===== src/rtl/clk_div_gen_if.sv =====
// Control/status bundle for the programmable clock divider.
// The master side drives the run/ratio controls and the slave side returns the divided clock and status.
`timescale 1ns/1fs
interface clk_div_gen_if #(
    parameter int W = 8
);
    logic         en;
    logic         load;
    logic [W-1:0] div;
    logic         dclk;
    logic         tick;
    logic         running;
    logic [W-1:0] div_active;

    modport master (output en, load, div, input dclk, tick, running, div_active);
    modport slave  (input en, load, div, output dclk, tick, running, div_active);
endinterface


===== src/rtl/clk_div_gen.sv =====
// Programmable integer clock divider: registered dclk with a one-cycle tick on each rising edge.
// Start, stop and ratio changes only take effect at period boundaries, so no runt pulses occur.
`timescale 1ns/1fs
module clk_div_gen #(
    parameter int W           = 8,
    parameter int DEFAULT_DIV = 4
) (
    input  logic         mclk,
    input  logic         rst_n,
    clk_div_gen_if.slave bus
);
    localparam logic [0:0]   IDLE_ST = 1'b0;
    localparam logic [0:0]   RUN_ST  = 1'b1;
    localparam logic [W-1:0] DEF_DIV = W'(DEFAULT_DIV);
    localparam logic [W-1:0] MIN_DIV = W'(2);

    function automatic logic [W-1:0] clamp_div(input logic [W-1:0] v);
        if (v < MIN_DIV) begin
            return MIN_DIV;
        end else begin
            return v;
        end
    endfunction

    logic [0:0]   state_q, state_d;
    logic [W-1:0] cnt_q, cnt_d;
    logic [W-1:0] pend_q, pend_d;
    logic [W-1:0] div_act_q, div_act_d;
    logic         dclk_q, dclk_d;
    logic         tick_q, tick_d;
    logic         running_q, running_d;

    logic [W-1:0] next_ratio_s;
    logic [W:0]   high_len_s;
    logic [W:0]   cnt_inc_s;
    logic         wrap_s;

    // Next-state logic: a load on the same edge as START/WRAP is applied immediately.
    always_comb begin
        next_ratio_s = bus.load ? clamp_div(bus.div) : pend_q;
        high_len_s   = ({1'b0, div_act_q} + {{W{1'b0}}, 1'b1}) >> 1;
        cnt_inc_s    = {1'b0, cnt_q} + {{W{1'b0}}, 1'b1};
        wrap_s       = (cnt_q == (div_act_q - W'(1)));

        state_d   = state_q;
        cnt_d     = cnt_q;
        pend_d    = next_ratio_s;
        div_act_d = div_act_q;
        dclk_d    = dclk_q;
        tick_d    = 1'b0;

        case (state_q)
            IDLE_ST: begin
                if (bus.en) begin
                    state_d   = RUN_ST;
                    div_act_d = next_ratio_s;
                    cnt_d     = {W{1'b0}};
                    dclk_d    = 1'b1;
                    tick_d    = 1'b1;
                end else begin
                    cnt_d  = {W{1'b0}};
                    dclk_d = 1'b0;
                end
            end
            RUN_ST: begin
                if (wrap_s) begin
                    cnt_d = {W{1'b0}};
                    if (bus.en) begin
                        div_act_d = next_ratio_s;
                        dclk_d    = 1'b1;
                        tick_d    = 1'b1;
                    end else begin
                        state_d = IDLE_ST;
                        dclk_d  = 1'b0;
                    end
                end else begin
                    cnt_d  = cnt_inc_s[W-1:0];
                    dclk_d = (cnt_inc_s < high_len_s);
                end
            end
            default: begin
                state_d = IDLE_ST;
                cnt_d   = {W{1'b0}};
                dclk_d  = 1'b0;
            end
        endcase

        running_d = (state_d == RUN_ST);
    end

    // State and output registers; reset returns to idle with the default ratio.
    always_ff @(posedge mclk or negedge rst_n) begin
        if (!rst_n) begin
            state_q   <= IDLE_ST;
            cnt_q     <= {W{1'b0}};
            pend_q    <= DEF_DIV;
            div_act_q <= DEF_DIV;
            dclk_q    <= 1'b0;
            tick_q    <= 1'b0;
            running_q <= 1'b0;
        end else begin
            state_q   <= state_d;
            cnt_q     <= cnt_d;
            pend_q    <= pend_d;
            div_act_q <= div_act_d;
            dclk_q    <= dclk_d;
            tick_q    <= tick_d;
            running_q <= running_d;
        end
    end

    assign bus.dclk       = dclk_q;
    assign bus.tick       = tick_q;
    assign bus.running    = running_q;
    assign bus.div_active = div_act_q;
endmodule


===== src/flat_wrapper.sv =====
// flat-port wrapper written by rule: the top's interface ports become plain ports
module clk_div_gen_flat 
#(
    parameter int W           = 8,
    parameter int DEFAULT_DIV = 4
)
  (mclk, rst_n, bus_en, bus_load, bus_div, bus_dclk, bus_tick, bus_running, bus_div_active);
  clk_div_gen_if #(.W(W)) bus_i ();
  input  logic mclk;
  input  logic rst_n;
  input wire logic [$bits(bus_i.en)-1:0] bus_en;
  input wire logic [$bits(bus_i.load)-1:0] bus_load;
  input wire logic [$bits(bus_i.div)-1:0] bus_div;
  output wire logic [$bits(bus_i.dclk)-1:0] bus_dclk;
  output wire logic [$bits(bus_i.tick)-1:0] bus_tick;
  output wire logic [$bits(bus_i.running)-1:0] bus_running;
  output wire logic [$bits(bus_i.div_active)-1:0] bus_div_active;
  assign bus_i.en = bus_en;
  assign bus_i.load = bus_load;
  assign bus_i.div = bus_div;
  assign bus_dclk = bus_i.dclk;
  assign bus_tick = bus_i.tick;
  assign bus_running = bus_i.running;
  assign bus_div_active = bus_i.div_active;
  clk_div_gen #(.W(W), .DEFAULT_DIV(DEFAULT_DIV)) u_core (.mclk(mclk), .rst_n(rst_n), .bus(bus_i));
endmodule

===== config.mk =====
export PLATFORM = ihp-sg13g2
export DESIGN_NAME = clk_div_gen_flat
export DESIGN_NICKNAME = d
export VERILOG_FILES = /design/src/rtl/clk_div_gen_if.sv /design/src/rtl/clk_div_gen.sv /design/src/flat_wrapper.sv
export SDC_FILE = /design/constraint.sdc
export NUM_CORES = 1
export LEC_CHECK = 0
export BUFFER_PORTS_ARGS = -buffer_cell sg13g2_buf_4
export CAP_MARGIN = 20
export CORE_MARGIN = 22
export CORE_UTILIZATION = 59
export DETAILED_ROUTE_END_ITERATION = 16
export GPL_ROUTABILITY_DRIVEN = 0
export PLACE_DENSITY = 0.83
export SYNTH_ARGS = -nofsm -noshare
export SYNTH_HDL_FRONTEND = slang
export SYNTH_SLANG_ARGS = --single-unit

===== constraint.sdc =====
create_clock -name mclk -period 1.8 [get_ports mclk]
set_clock_uncertainty 0.05 [all_clocks]
set_input_delay 0.09 -clock mclk [delete_from_list [all_inputs] [get_ports mclk]]
set_output_delay 0.09 -clock mclk [all_outputs]
set_load 0.01 [all_outputs]

===== ihp-sg13g2_excerpts/config.mk =====
# From ihp-sg13g2/config.mk (excerpt)
# A value set with ?= is a default, which the design's own settings replace.
export DONT_USE_CELLS += \
sg13g2_lgcp_1 \
sg13g2_sighold \
sg13g2_slgcp_1 \
sg13g2_dfrbp_2
export MIN_ROUTING_LAYER    ?= Metal2
export MAX_ROUTING_LAYER    ?= Metal5

===== ihp-sg13g2_excerpts/tech.lef =====
# From ihp-sg13g2/lef/sg13g2_tech.lef (excerpt)
LAYER Metal2
  TYPE ROUTING ;
  DIRECTION VERTICAL ;
  PITCH 0.48 ;
  WIDTH 0.20 ;
END Metal2
LAYER Metal3
  TYPE ROUTING ;
  DIRECTION HORIZONTAL ;
  PITCH 0.42 ;
  WIDTH 0.20 ;
END Metal3
LAYER Metal4
  TYPE ROUTING ;
  DIRECTION VERTICAL ;
  PITCH 0.48 ;
  WIDTH 0.20 ;
END Metal4
LAYER Metal5
  TYPE ROUTING ;
  DIRECTION HORIZONTAL ;
  PITCH 0.42 ;
  WIDTH 0.20 ;
END Metal5
# From ihp-sg13g2/lef/sg13g2_stdcell.lef (excerpt)
SITE CoreSite
  CLASS CORE ;
  SIZE 0.48 BY 3.78 ;
END CoreSite

===== ihp-sg13g2_excerpts/setRC.tcl =====
# From ihp-sg13g2/setRC.tcl (excerpt)
# kohm/um and pF/um, for estimates until the routed wires are extracted.
set_layer_rc -layer Metal2 -resistance 2.53519E-03 -capacitance 1.69121E-04
set_layer_rc -layer Metal3 -resistance 1.54329E-03 -capacitance 1.82832E-04
set_layer_rc -layer Metal4 -resistance 6.31424E-04 -capacitance 1.66454E-04
set_layer_rc -layer Metal5 -resistance 6.84051E-04 -capacitance 8.57431E-05
set_wire_rc -signal -resistance 2.07259E-03 -capacitance 1.73072E-04
set_wire_rc -clock -resistance 2.48603E-03 -capacitance 1.44812E-04

===== ihp-sg13g2_excerpts/cells.lib =====
/* Excerpt of the cell library that the flow read, with its values unchanged. It holds, for a
   selection of cell families, the type with the most total area after synthesis (run 1). It also
   covers part of the worst setup path after synthesis (run 1). Some of that path's arcs have their
   delay table, in full. Where several tables fit an arc's edges, the slowest sets its delay; tables
   that set no delay on this path are left out. The other tables are samples, cut to their first
   index points. Other cells, attributes and tables are omitted. */
/* ihp-sg13g2/lib/sg13g2_stdcell_typ_1p20V_25C.lib */
library (sg13g2_stdcell_typ_1p20V_25C) {
  delay_model : table_lookup;
  capacitive_load_unit (1,pf);
  leakage_power_unit : "1pW";
  time_unit : "1ns";
  voltage_unit : "1V";
  nom_temperature : 25;
  nom_voltage : 1.2;
  operating_conditions (sg13g2_stdcell_typ_1p20V_25C) {
    process : 1;
    temperature : 25;
    voltage : 1.2;
  }
  lu_table_template (TIMING_DELAY_7x7ds1) {
    variable_1 : input_net_transition;
    variable_2 : total_output_net_capacitance;
  }
  power_lut_template (passive_POWER_7x1ds1) {
    variable_1 : input_transition_time;
  }
  cell (sg13g2_a221oi_1) {
    area : 14.5152;
    pin (Y) {
      direction : "output";
      function : "!((A1*A2)+(B1*B2)+C1)";
      max_capacitance : 0.3;
      timing () {
        related_pin : "B1";
        timing_sense : negative_unate;
        timing_type : combinational;
        when : "(A1 * !A2 * B2 * !C1)";
        cell_rise (TIMING_DELAY_7x7ds1) {
          index_1 ("0.0186, 0.0966, 0.174, 0.3294, 0.6408, 1.263, 2.5074");
          index_2 ("0.001, 0.0234, 0.039, 0.0648, 0.108, 0.18, 0.3");
          values ( \
            "0.0954356, 0.296232, 0.433787, 0.660945, 1.04095, 1.67418, 2.72955", \
            "0.122105, 0.32595, 0.464102, 0.691878, 1.0722, 1.70558, 2.76193", \
            "0.141586, 0.351917, 0.490416, 0.718543, 1.0994, 1.73289, 2.78956", \
            "0.169938, 0.40228, 0.54362, 0.772564, 1.15366, 1.78748, 2.84372", \
            "0.207464, 0.48954, 0.64349, 0.881386, 1.26593, 1.90095, 2.95675", \
            "0.254606, 0.618826, 0.801697, 1.06937, 1.4767, 2.12261, 3.17955", \
            "0.323366, 0.80188, 1.03714, 1.36095, 1.83484, 2.5348, 3.6255" \
          );
        }
      }
    }
    pin (A1) {
      direction : "input";
      capacitance : 0.00296655;
    }
    pin (A2) {
      direction : "input";
      capacitance : 0.00300247;
    }
    pin (B1) {
      direction : "input";
      capacitance : 0.00292453;
    }
    pin (B2) {
      direction : "input";
      capacitance : 0.00302059;
    }
    pin (C1) {
      direction : "input";
      capacitance : 0.0028559;
    }
  }
  cell (sg13g2_buf_8) {
    area : 23.5872;
    pin (X) {
      direction : "output";
      function : "A";
      max_capacitance : 2.4;
      timing () {
        related_pin : "A";
        timing_sense : positive_unate;
        timing_type : combinational;
        cell_rise (TIMING_DELAY_7x7ds1) {
          index_1 ("0.0186, 0.0966, 0.174, 0.3294, 0.6408, 1.263, 2.5074");
          index_2 ("0.001, 0.1872, 0.312, 0.5184, 0.864, 1.44, 2.4");
          values ( \
            "0.0558704, 0.128711, 0.172578, 0.244419, 0.365035, 0.565099, 0.898737", \
            "0.0936785, 0.167695, 0.211413, 0.283443, 0.403843, 0.604508, 0.938082", \
            "0.118276, 0.194256, 0.23788, 0.309986, 0.430223, 0.630608, 0.964049", \
            "0.153844, 0.234287, 0.277558, 0.348997, 0.468887, 0.668695, 1.00243", \
            "0.202884, 0.292883, 0.335451, 0.406911, 0.526009, 0.725633, 1.05896", \
            "0.269509, 0.377137, 0.419155, 0.489546, 0.608051, 0.806617, 1.13888", \
            "0.359444, 0.487487, 0.536873, 0.606497, 0.725066, 0.923544, 1.25452" \
          );
        }
      }
    }
    pin (A) {
      direction : "input";
      capacitance : 0.00856578;
    }
  }
  cell (sg13g2_dfrbpq_1) {
    area : 48.9888;
    cell_leakage_power : 510.516;
    pin (Q) {
      direction : "output";
      function : "IQ";
      max_capacitance : 0.3;
    }
    pin (CLK) {
      direction : "input";
      capacitance : 0.00276968;
      internal_power () {
        rise_power (passive_POWER_7x1ds1) {
          index_1 ("0.0186, 0.0966, 0.174");
          values ( \
            "0.0110468, 0.0106605, 0.0106869" \
          );
        }
      }
    }
    pin (D) {
      direction : "input";
      capacitance : 0.00141962;
    }
    pin (RESET_B) {
      direction : "input";
      capacitance : 0.00508666;
    }
    ff (IQ,IQN) {
      clear : "RESET_B'";
      clocked_on : "CLK";
      next_state : "D";
    }
  }
  cell (sg13g2_mux2_1) {
    area : 18.144;
    cell_leakage_power : 246.339;
    pin (X) {
      direction : "output";
      function : "(!S*A0)+(S*A1)";
      max_capacitance : 0.3;
    }
    pin (A0) {
      direction : "input";
      capacitance : 0.00278055;
    }
    pin (A1) {
      direction : "input";
      capacitance : 0.00288461;
    }
    pin (S) {
      direction : "input";
      capacitance : 0.00505031;
    }
  }
  cell (sg13g2_nor2_1) {
    area : 7.2576;
    cell_leakage_power : 82.9235;
    pin (Y) {
      direction : "output";
      function : "!(A+B)";
      max_capacitance : 0.3;
    }
    pin (A) {
      direction : "input";
      capacitance : 0.00304068;
    }
    pin (B) {
      direction : "input";
      capacitance : 0.00291906;
    }
  }
  cell (sg13g2_o21ai_1) {
    area : 9.072;
    cell_leakage_power : 126.64;
    pin (Y) {
      direction : "output";
      function : "!((A1+A2)*B1)";
      max_capacitance : 0.3;
    }
    pin (A1) {
      direction : "input";
      capacitance : 0.00337155;
    }
    pin (A2) {
      direction : "input";
      capacitance : 0.0033406;
    }
    pin (B1) {
      direction : "input";
      capacitance : 0.00320963;
    }
  }
  cell (sg13g2_xnor2_1) {
    area : 14.5152;
    cell_leakage_power : 194.767;
    pin (Y) {
      direction : "output";
      function : "!(A^B)";
      max_capacitance : 0.3;
    }
    pin (A) {
      direction : "input";
      capacitance : 0.00562179;
    }
    pin (B) {
      direction : "input";
      capacitance : 0.00508831;
    }
  }
}

The excerpt's cells in the synthesized netlist (run 1):

Cells by type
* dfrbpq_1: number 27, area of all instances 1322.7 µm²
* mux2_1: number 15, area of all instances 272.2 µm²
* xnor2_1: number 14, area of all instances 203.2 µm²
* o21ai_1: number 17, area of all instances 154.2 µm²
* nor2_1: number 17, area of all instances 123.4 µm²
* buf_8: number 2, area of all instances 47.2 µm²
* a221oi_1: number 3, area of all instances 43.5 µm²
* other types (27): number 112, area of all instances 1072.0 µm²
* all cells: number 207, area of all instances 3238.4 µm²

Cell delays on the worst setup path before layout (run 1):

Ideal clock, no wire load.

* kind: reg-to-reg
* clock arrival at the launching flip-flop: 0.0000 ns

Arc by arc
* dfrbpq_1: timing arc CLK to Q, edge in and out rise to rise, input slew 0.0000 ns, fanout 3, output load 0.0217 pF, arc delay 0.2075 ns
* buf_8: timing arc A to X, edge in and out rise to rise, input slew 0.0966 ns, fanout 10, output load 0.0324 pF, arc delay 0.1062 ns
* nand3b_1: timing arc C to Y, edge in and out rise to fall, input slew 0.0329 ns, fanout 1, output load 0.0036 pF, arc delay 0.0804 ns
* buf_4: timing arc A to X, edge in and out fall to fall, input slew 0.0733 ns, fanout 8, output load 0.0268 pF, arc delay 0.1067 ns
* or2_2: timing arc B to X, edge in and out fall to fall, input slew 0.0367 ns, fanout 5, output load 0.0162 pF, arc delay 0.1483 ns
* xnor2_1: timing arc B to Y, edge in and out fall to fall, input slew 0.0530 ns, fanout 1, output load 0.0029 pF, arc delay 0.0940 ns
* a221oi_1: timing arc B1 to Y, edge in and out fall to rise, input slew 0.0425 ns, fanout 1, output load 0.0031 pF, arc delay 0.1225 ns
* nand3_1: timing arc C to Y, edge in and out rise to fall, input slew 0.1102 ns, fanout 1, output load 0.0027 pF, arc delay 0.0969 ns
* a21o_1: timing arc A1 to X, edge in and out fall to fall, input slew 0.0540 ns, fanout 1, output load 0.0029 pF, arc delay 0.1110 ns
* a22oi_1: timing arc B1 to Y, edge in and out fall to rise, input slew 0.0277 ns, fanout 1, output load 0.0014 pF, arc delay 0.0630 ns

* arrival time: 1.1365 ns
* data required time: 1.6233 ns
* path slack: 0.4868 ns

==> results of run 1 <==
==> worst max-delay path, delay by kind of cell, from the launching register on <==
kind	cells	cell delay, ps
AND/OR/NAND/NOR	3	460
AO/OA/AOI/OAI	3	340
buffers and inverters	2	310
flip-flops	1	190
multiplexers	1	170
==> metal layers <==
| layer | part of all wire [%] | vias up |
|---|---|---|
| Metal5 | 0 | - |
| Metal4 | 6.9 | 0 |
| Metal3 | 40 | 80 |
| Metal2 | 53 | 756 |
| Metal1 | - | 804 |
==> power breakdown <==
| part | internal (mW) | total, mW | switching (mW) |
|---|---|---|---|
| logic | 0.563 | 1.16 | 0.602 |
| registers | 1.07 | 1.23 | 0.167 |
| clock network | 0.105 | 0.232 | 0.127 |
| total | 1.73 | 2.63 | 0.896 |
==> state kept, by name, summed over array words and instances (netlist names) <==
signal / count
u_core.cnt_q: 8
u_core.state_q: 1
u_core.bus.tick: 1
u_core.pend_q: 8
u_core.bus.dclk: 1
u_core.bus.div_active: 8
==> per-stage QoR <==
step,hold slack (ps),std cells
after detailed placement,226,233
final,19.6,239
after global placement,215,233
after floorplan,130,207
after global routing,1.88,239
after CTS,18.3,239
==> cell type report <==
| class | count | area [µm²] |
|---|---|---|
| clock inverter | 1 | 5.44 |
| multi-input combinational | 155 | 1700 |
| fill | 270 | 1700 |
| sequential | 27 | 1320 |
| inverter | 14 | 78.0 |
| timing repair buffer | 37 | 428 |
| clock buffer | 5 | 72.6 |
==> how the worst max path moves through the flow <==
stage	end	slack, ps	cells past startpoint
after global routing	u_core.bus.div_active[4]	40	9
after global placement	u_core.bus.div_active[5]	200	9
after detailed placement	u_core.bus.div_active[4]	200	9
after floorplan	u_core.bus.dclk	490	9
final	u_core.bus.div_active[4]	180	9
after CTS	u_core.bus.div_active[4]	190	9
==> layout by cell type (no fill, tap or decap) <==
cell	n
sg13g2_a221oi_1	3
sg13g2_nor2b_1	4
sg13g2_nand2b_1	11
sg13g2_inv_1	14
sg13g2_nor3_2	1
sg13g2_nand4_1	2
sg13g2_and3_1	3
sg13g2_nand2_1	9
sg13g2_or2_1	2
sg13g2_nor2_2	1
sg13g2_a21o_2	1
sg13g2_xnor2_1	14
sg13g2_mux2_1	15
sg13g2_inv_2	1
sg13g2_or4_1	1
sg13g2_nor2_1	17
sg13g2_nand3b_1	5
sg13g2_buf_1	15
sg13g2_dfrbpq_1	27
sg13g2_nor2b_2	1
sg13g2_buf_4	27
sg13g2_nand3_1	6
sg13g2_nor4_1	3
sg13g2_and2_1	3
sg13g2_or2_2	1
sg13g2_o21ai_1	17
sg13g2_a21oi_1	13
sg13g2_xor2_1	2
sg13g2_a21o_1	4
sg13g2_a22oi_1	7
sg13g2_or3_2	2
sg13g2_nor3_1	7
==> kinds of logic after synthesis <==
kind of cell           count (synthesis)  share of synthesized area (%)
AND/OR/NAND/NOR                       79                           22.8
AO/OA/AOI/OAI                         45                           14.1
flip-flops                            27                           40.8
buffers and inverters                 25                           6.67
XOR/XNOR                              16                           7.17
multiplexers                          15                           8.40
==> results.ini, run 1 <==
[run_status]
status=finished clean

[logic_synthesis]
synth_top_cell_area_share_pct=40.8
postSynthRegisterBits=27
synth_area_per_cell_um2=15.6
synth_area_leader_cell=sg13g2_dfrbpq_1
synth_area_mm2=0.00324
synth_area_leaders=sg13g2_dfrbpq_1, sg13g2_mux2_1, sg13g2_xnor2_1
synth_commonest_cells=sg13g2_dfrbpq_1, sg13g2_nor2_1, sg13g2_o21ai_1, sg13g2_mux2_1, sg13g2_xnor2_1
syn-num-nets=219
synth_cell_types=34
synth-seq-area-share_pct=40.8
ys_warn_count=1
synthesis.instances=207
cell_with_the_most_instances_after_synthesis=sg13g2_dfrbpq_1
synth-main-ff-cell=sg13g2_dfrbpq_1

[floorplanning]
initial_utilization_pct=61.0
chipWidth_um=118
tap_cells=0
vertical_die_dimension_um=118
rows=19
die_area_mm2=0.0139
core-area_mm2=0.00531
io_pins=23

[timing]
fmax_mhz=617
finalCritPeriodShare_pct=90.1
fin_setup_tns_ps=0
setup_repair_after_global_routing_missed_its_margin=no
report.final.hold_viol_count=0
drv_fanout=0
post-route-min-period_ps=1620
timing.max_slew.rel_slack_pct=87.5
final_max_slew_viol_count=0
tightestPinTransition_ps=314
post-route-worst-setup-slack_ps=179
final-setup-viol-count=0

[finish]
design.final.nets=252
share_of_post_route_cells_with_drive_strength_above_1_pct=14.6
area.growth.synth_to_final_pct=11.4
finish.utilization_pct=67.9
design_area_mm2=0.00361
num_antenna_cells=0

[power]
p_total_mw=2.63
max_vdd_drop_uv=7590
leakage_nw=126
cellPowerDensity_mw_per_mm2=729

[grt]
global_route.overflow_total=0
busiest_layer=Metal2
grt_max_degree=9
groute.layer.metal4.usage_pct=0
grt_first_pass_wirelength_um=10000
grt_pass1_vias=1590
grtUsagemetal2_pct=17.9
grt_use_metal3_pct=8.62
antenna_found_initial=0
total_routing_usage_reported_by_global_routing_pct=6.32

[setup_path]
timing.rr.end=u_core.bus.div_active[4]
critical_path_arrival_ps=1650
r2r.worst_path.cells=9
crit-reg2reg-launch=u_core.bus.div_active[1]
startpoint=u_core.bus.div_active[1]
critical-path-max-stage-delay_ps=210
crit_fanout=8
critical_path_top_delay_cell=sg13g2_nor2_1
worst_setup_path_end_kind=flop
crit_path_cell_trace=buf_1 -> nor2_1 -> and3_1 -> o21ai_1 -> a22oi_1 -> a21o_2 -> nand2_1 -> buf_1 -> mux2_1
startpoint_type=flop
timing.critical_path.mode_cell=sg13g2_buf_1
r2r_setup_slack_ps=180
critical_path_required_ps=1830
setup.worst_path.class=reg -> reg

[clocking]
cts_root_buf=sg13g2_buf_4
cts-buffers-inserted=5
hold_fix_buffer_count_after_cts=0
clkSlewWorstSetupHoldPaths_ps=50
clock_sink_count=27
cts_post_setup_buffers_inserted=0
tritoncts=built
worstSkewPairLatency_ps=200
cts-resized-gates=0
cts-root-to-sink-buffers=2
cts_h_tree_depth=2

[min_path]
min_delay_path_depth=2
min_path_type=in -> reg
min_from=bus_en
hold_end=u_core.state_q

[detailed_routing]
route.final.wire_length_um=6090
firstDrtPassIters=4
route.detailed.wl_per_inst_um=25.5
drt_iter0_drc=117
drt.antenna.violating_nets=0
remaining_design_rule_violation_count=0
metal2Wirelength_um=3260
routed-via-count=1640
wl_metal3_um=2410
vias_per_cell=6.86
wl_metal4_um=423

[placement]
dp_slack_ps=201
portBuffers=22
placement.cell_area_mm2=0.00353
dp.final_hpwl_um=4890

[flow_run]
drv.max_cap_violation_count=0

No activity file was read; power rests on OpenSTA's default activity.
==> inputs of run 2 (changes only) <==
--- a/config.mk
+++ b/config.mk
@@ -7,9 +7,10 @@
 export LEC_CHECK = 0
 export BUFFER_PORTS_ARGS = -buffer_cell sg13g2_buf_4
-export CAP_MARGIN = 20
+export CAP_MARGIN = 25
 export CORE_MARGIN = 22
 export CORE_UTILIZATION = 59
 export DETAILED_ROUTE_END_ITERATION = 16
 export GPL_ROUTABILITY_DRIVEN = 0
+export MAX_ROUTING_LAYER = Metal4
 export PLACE_DENSITY = 0.83
 export SYNTH_ARGS = -nofsm -noshare
==> constraint.sdc (replaced) <==
create_clock -name mclk -period 1.8 [get_ports mclk]
set_clock_uncertainty 0.05 [all_clocks]
set_input_delay 0 -clock mclk [delete_from_list [all_inputs] [get_ports mclk]]
set_output_delay 0 -clock mclk [all_outputs]
set_load 0.01 [all_outputs]
==> run 2 against run 1 <==
Worst hold slack worse by 12 ps. Global-route usage up 2.9 points. Power up 0.48%. Clock power down 2%. Sequential power about the same. Cell count up 4.6%. Critical path type unchanged. Highest routed layer unchanged.
==> results.ini, run 2 (synthesis gave the netlist of run 1 again) <==
[grt]
grt_max_degree=9
global_route.overflow_total=0
grtUsagemetal2_pct=18.9
total_routing_usage_reported_by_global_routing_pct=9.19
grt_first_pass_wirelength_um=10400
antenna_found_initial=0
busiest_layer=Metal2
groute.layer.metal4.usage_pct=0
grt_pass1_vias=1640
grt_use_metal3_pct=8.78

[finish]
num_antenna_cells=0
finish.utilization_pct=71.3
area.growth.synth_to_final_pct=16.9
share_of_post_route_cells_with_drive_strength_above_1_pct=14.0
non_filler_instance_count_after_layout=250
design.final.nets=263
most-common-layout-cells=sg13g2_buf_4, sg13g2_dfrbpq_1, sg13g2_o21ai_1, sg13g2_nor2_1

[floorplanning]
core-area_mm2=0.00531
initial_utilization_pct=61.0
rows=19
die_area_mm2=0.0139
tap_cells=0
vertical_die_dimension_um=118
io_pins=23
chipWidth_um=118

[setup_path]
crit_path_cell_trace=buf_1 -> nor2_1 -> and3_1 -> o21ai_1 -> a22oi_1 -> a21o_2 -> nand2_1 -> buf_1 -> mux2_1
timing.rr.end=u_core.bus.div_active[4]
r2r.worst_path.cells=9
critical-path-top-delay-family=simple AND/OR/NAND/NOR gates
crit-reg2reg-launch=u_core.bus.div_active[1]
cp_num_cells=9
r2r_setup_slack_ps=180
timing.critical_path.mode_cell=sg13g2_buf_1
critical_path_top_delay_cell=sg13g2_nor2_1
crit_fanout=8
worst_setup_path_end_kind=flop
critical-path-max-stage-delay_ps=200
critical_path_required_ps=1830
setup.worst_path.class=reg -> reg
critical_path_arrival_ps=1650
worst-path-buf-inv=2
startpoint_type=flop
startpoint=u_core.bus.div_active[1]
critical_path.endpoint=u_core.bus.div_active[4]

[power]
cellPowerDensity_mw_per_mm2=698
leakage_nw=120
max_vdd_drop_uv=6830

[detailed_routing]
remaining_design_rule_violation_count=0
firstDrtPassIters=4
routed-via-count=1664
vias_per_cell=6.66
drt_iter0_drc=114
route.detailed.wl_per_inst_um=25.1
drt.antenna.violating_nets=0
route.final.wire_length_um=6280

[placement]
portBuffers=22
number_of_placed_cells_counting_well_taps=233
dp.final_hpwl_um=4890

[min_path]
min_delay_path_depth=2
min_path_type=in -> reg

[timing]
finalCritPeriodShare_pct=90.1
post-route-min-period_ps=1620
setup_repair_after_global_routing_missed_its_margin=no
report.final.hold_viol_count=0
final-setup-viol-count=0
tightestPinTransition_ps=313
final_max_slew_viol_count=0
fin_setup_tns_ps=0
drv_fanout=0
fmax_mhz=616
timing.max_slew.rel_slack_pct=87.5

[clocking]
tritoncts=built
cts_h_tree_depth=2
cts-resized-gates=0
hold_fix_buffer_count_after_cts=11
cts_post_setup_buffers_inserted=0
clock_sink_count=27
worstSkewPairLatency_ps=200
cts_root_buf=sg13g2_buf_4
clkSlewWorstSetupHoldPaths_ps=50
cts-root-to-sink-buffers=2
cts-buffers-inserted=5

[run_status]
status=finished clean

[flow_run]
drv.max_cap_violation_count=0

## run 2: changes by cell type in the layout (fill, tap and decap cells not counted)
cell | before | now
sg13g2_dlygate4sd3_1 | 0 | 11
## run 2: routing by layer
metal	vias to the layer above	routed length [µm]	share of wire (%)
Metal5	-	0	0
Metal2	766	3490	56
Metal3	73	2410	38
Metal4	0	382	6.1
Metal1	825	-	-
## run 2: power breakdown
group	internal [mW]	switching, mW	total (mW)
Clock	0.104	0.124	0.228
Sequential	1.07	0.165	1.23
Combinational	0.576	0.606	1.18
## run 2: metrics by stage
step	cell area, µm²	hold slack (ps)	setup slack [ps]	power (mW)
2_1_floorplan	3240	39.8	487	2.06
3_3_place_gp	3530	125	198	2.33
3_5_place_dp	3530	136	201	2.39
4_1_cts	3790	6.05	189	2.63
5_1_grt	3790	4.72	44.6	2.79
6_report	3790	7.97	177	2.64
## run 2: cell type report
| class | count | area [µm²] |
|---|---|---|
| Clock buffer | 5 | 72.6 |
| Clock inverter | 1 | 5.44 |
| Fill cell | 253 | 1520 |
| Inverter | 14 | 78.0 |
| Multi-Input combinational cell | 155 | 1700 |
| Sequential cell | 27 | 1320 |
| Timing Repair Buffer | 48 | 608 |
## run 2: how the worst min path moves through the flow
stage / start / to / slack, ps
finish: bus_load / u_core.pend_q[3] / 8
global route: bus_load / u_core.pend_q[4] / 5
CTS: bus_load / u_core.pend_q[3] / 6
detailed placement: bus_div[2] / u_core.pend_q[2] / 140
global placement: bus_en / u_core.state_q / 120
floorplan: bus_div[2] / u_core.pend_q[2] / 40
==> inputs of run 3 (changes only) <==
RECOVER_POWER = 100   (was not set)
==> run 3 against run 2 <==
Non-clock buffer count is the same. Wire length is 0.16% lower. Global-route usage stayed put. Critical path depth unchanged. First-iteration DRC count is 2.6% higher. Sequential share of layout area up 0.27 points. Maximum frequency rose by 0.63%. Power down 1.1%. Largest cell class unchanged. Register-to-register slack about the same.
==> results.ini, run 3 (synthesis gave the netlist of run 1 again) <==
[grt]
global_route.overflow_total=0
total_routing_usage_reported_by_global_routing_pct=9.19
grt_pass1_vias=1640
grt_max_degree=9
antenna_found_initial=0
grt_first_pass_wirelength_um=10400

[setup_path]
timing.rr.end=u_core.bus.div_active[4]
critical_path_required_ps=1830
r2r_setup_slack_ps=190
setup.worst_path.class=reg -> reg
crit_fanout=8
critical_path_arrival_ps=1640
worst_setup_path_end_kind=flop
r2r.worst_path.cells=9
startpoint_type=flop
crit-reg2reg-launch=u_core.bus.div_active[1]

[power]
p_total_mw=2.61
p_int_mw=1.72
seq_power_share_pct=46.9
swShare_pct=34.2
clock_power_share_pct=8.9
power.share.combinational_pct=44.2
leakage_nw=118
cellPowerDensity_mw_per_mm2=695
total_switching_power_mw=0.894
max_vdd_drop_uv=6820

[finish]
design.final.nets=263
final_common_cell=sg13g2_dfrbpq_1
num_antenna_cells=0
non_filler_instance_count_after_layout=250
share_of_post_route_cells_with_drive_strength_above_1_pct=6.80
num-fill-cells=257
design_area_mm2=0.00376
area.growth.synth_to_final_pct=16.0
register_area_mm2=0.00132
finish.utilization_pct=70.8
most-common-layout-cells=sg13g2_dfrbpq_1, sg13g2_buf_1, sg13g2_o21ai_1, sg13g2_nor2_1, sg13g2_mux2_1
area_used_by_multi_input_combinational_logic_mm2=0.00170

[timing]
holdWs_ps=4.84
post-route-min-period_ps=1610
tightestPinTransition_ps=319
fin_setup_tns_ps=0
finalCritPeriodShare_pct=89.6
fmax_mhz=620
setup_repair_after_global_routing_missed_its_margin=no
final_max_slew_viol_count=0
report.final.hold_viol_count=0
timing.max_slew.rel_slack_pct=87.3
drv_fanout=0
final-setup-viol-count=0
post-route-worst-setup-slack_ps=187

[floorplanning]
initial_utilization_pct=61.0
vertical_die_dimension_um=118
io_pins=23
tap_cells=0
chipWidth_um=118
rows=19
die_area_mm2=0.0139
core-area_mm2=0.00531

[detailed_routing]
drt_iter0_drc=117
route.detailed.wl_per_inst_um=25.1
wl_metal3_um=2380
firstDrtPassIters=4
remaining_design_rule_violation_count=0
vias_per_cell=6.59
metal2Wirelength_um=3580
route.final.wire_length_um=6270
wl_metal4_um=316
routed-via-count=1647
drt.antenna.violating_nets=0

[clocking]
cts_post_setup_buffers_inserted=0
cts-resized-gates=0
cts_root_buf=sg13g2_buf_4
clkSlewWorstSetupHoldPaths_ps=50
clock_sink_count=27
cts_h_tree_depth=2
cts-root-to-sink-buffers=2
cts-buffers-inserted=5
hold_fix_buffer_count_after_cts=11
tritoncts=built
worstSkewPairLatency_ps=200

[min_path]
min_from=bus_load
min_delay_path_depth=2
hold_end=u_core.pend_q[3]
min_path_type=in -> reg

[placement]
portBuffers=22
dp_slack_ps=201
number_of_placed_cells_counting_well_taps=233
dp.final_hpwl_um=4890
placement.cell_area_mm2=0.00353

[flow_run]
drv.max_cap_violation_count=0

[run_status]
status=finished clean

-- run 3: cell count changes in the layout (fill, tap and decap cells not counted) --
| cell | before | now |
|---|---|---|
| sg13g2_buf_1 | 15 | 19 |
| sg13g2_dlygate4sd2_1 | 0 | 14 |
| sg13g2_buf_4 | 27 | 9 |
-- run 3: worst max-delay path, stage by stage (launching register included) --
cell and delay [ps]:
sg13g2_dfrbpq_1 180, sg13g2_buf_1 150, sg13g2_nor2_1 200, sg13g2_xnor2_1 140, sg13g2_nand3b_1 110, sg13g2_a22oi_1 90, sg13g2_a21o_2 160, sg13g2_nand2_1 80
sg13g2_buf_1 160, sg13g2_mux2_1 170
-- run 3: power by group through the flow --
stage / clock [mW] / sequential, mW / combinational [mW]
floorplan: 0 / 1.20 / 0.861
detailed placement: 0 / 1.24 / 1.15
global route: 0.254 / 1.25 / 1.26
finish: 0.231 / 1.23 / 1.15
CTS: 0.233 / 1.23 / 1.17
global placement: 0 / 1.23 / 1.10
-- run 3: final cells by class --
type / instances / share of cell area [%]
Clock inverter: 1 / 0.145
Multi-Input combinational cell: 155 / 45.2
Clock buffer: 5 / 1.93
Timing Repair Buffer: 48 / 15.4
Sequential cell: 27 / 35.2
Inverter: 14 / 2.08
-- run 3: how the worst max path moves through the flow --
stage	start	end	slack [ps]
2_1_floorplan	u_core.bus.div_active[0]	u_core.bus.dclk	490
3_3_place_gp	u_core.bus.div_active[1]	u_core.bus.div_active[5]	200
3_5_place_dp	u_core.bus.div_active[1]	u_core.bus.div_active[4]	200
4_1_cts	u_core.bus.div_active[1]	u_core.bus.div_active[4]	190
5_1_grt	u_core.bus.div_active[1]	u_core.bus.div_active[4]	50
6_report	u_core.bus.div_active[1]	u_core.bus.div_active[4]	190
-- run 3: metal layers --
layer   global-route usage, %  vias up  share of wire, %
Metal5                      -        -                 0
Metal2                   18.9      756                57
Metal1                      -      824                 -
Metal4                      0        0               5.0
Metal3                   8.78       67                38
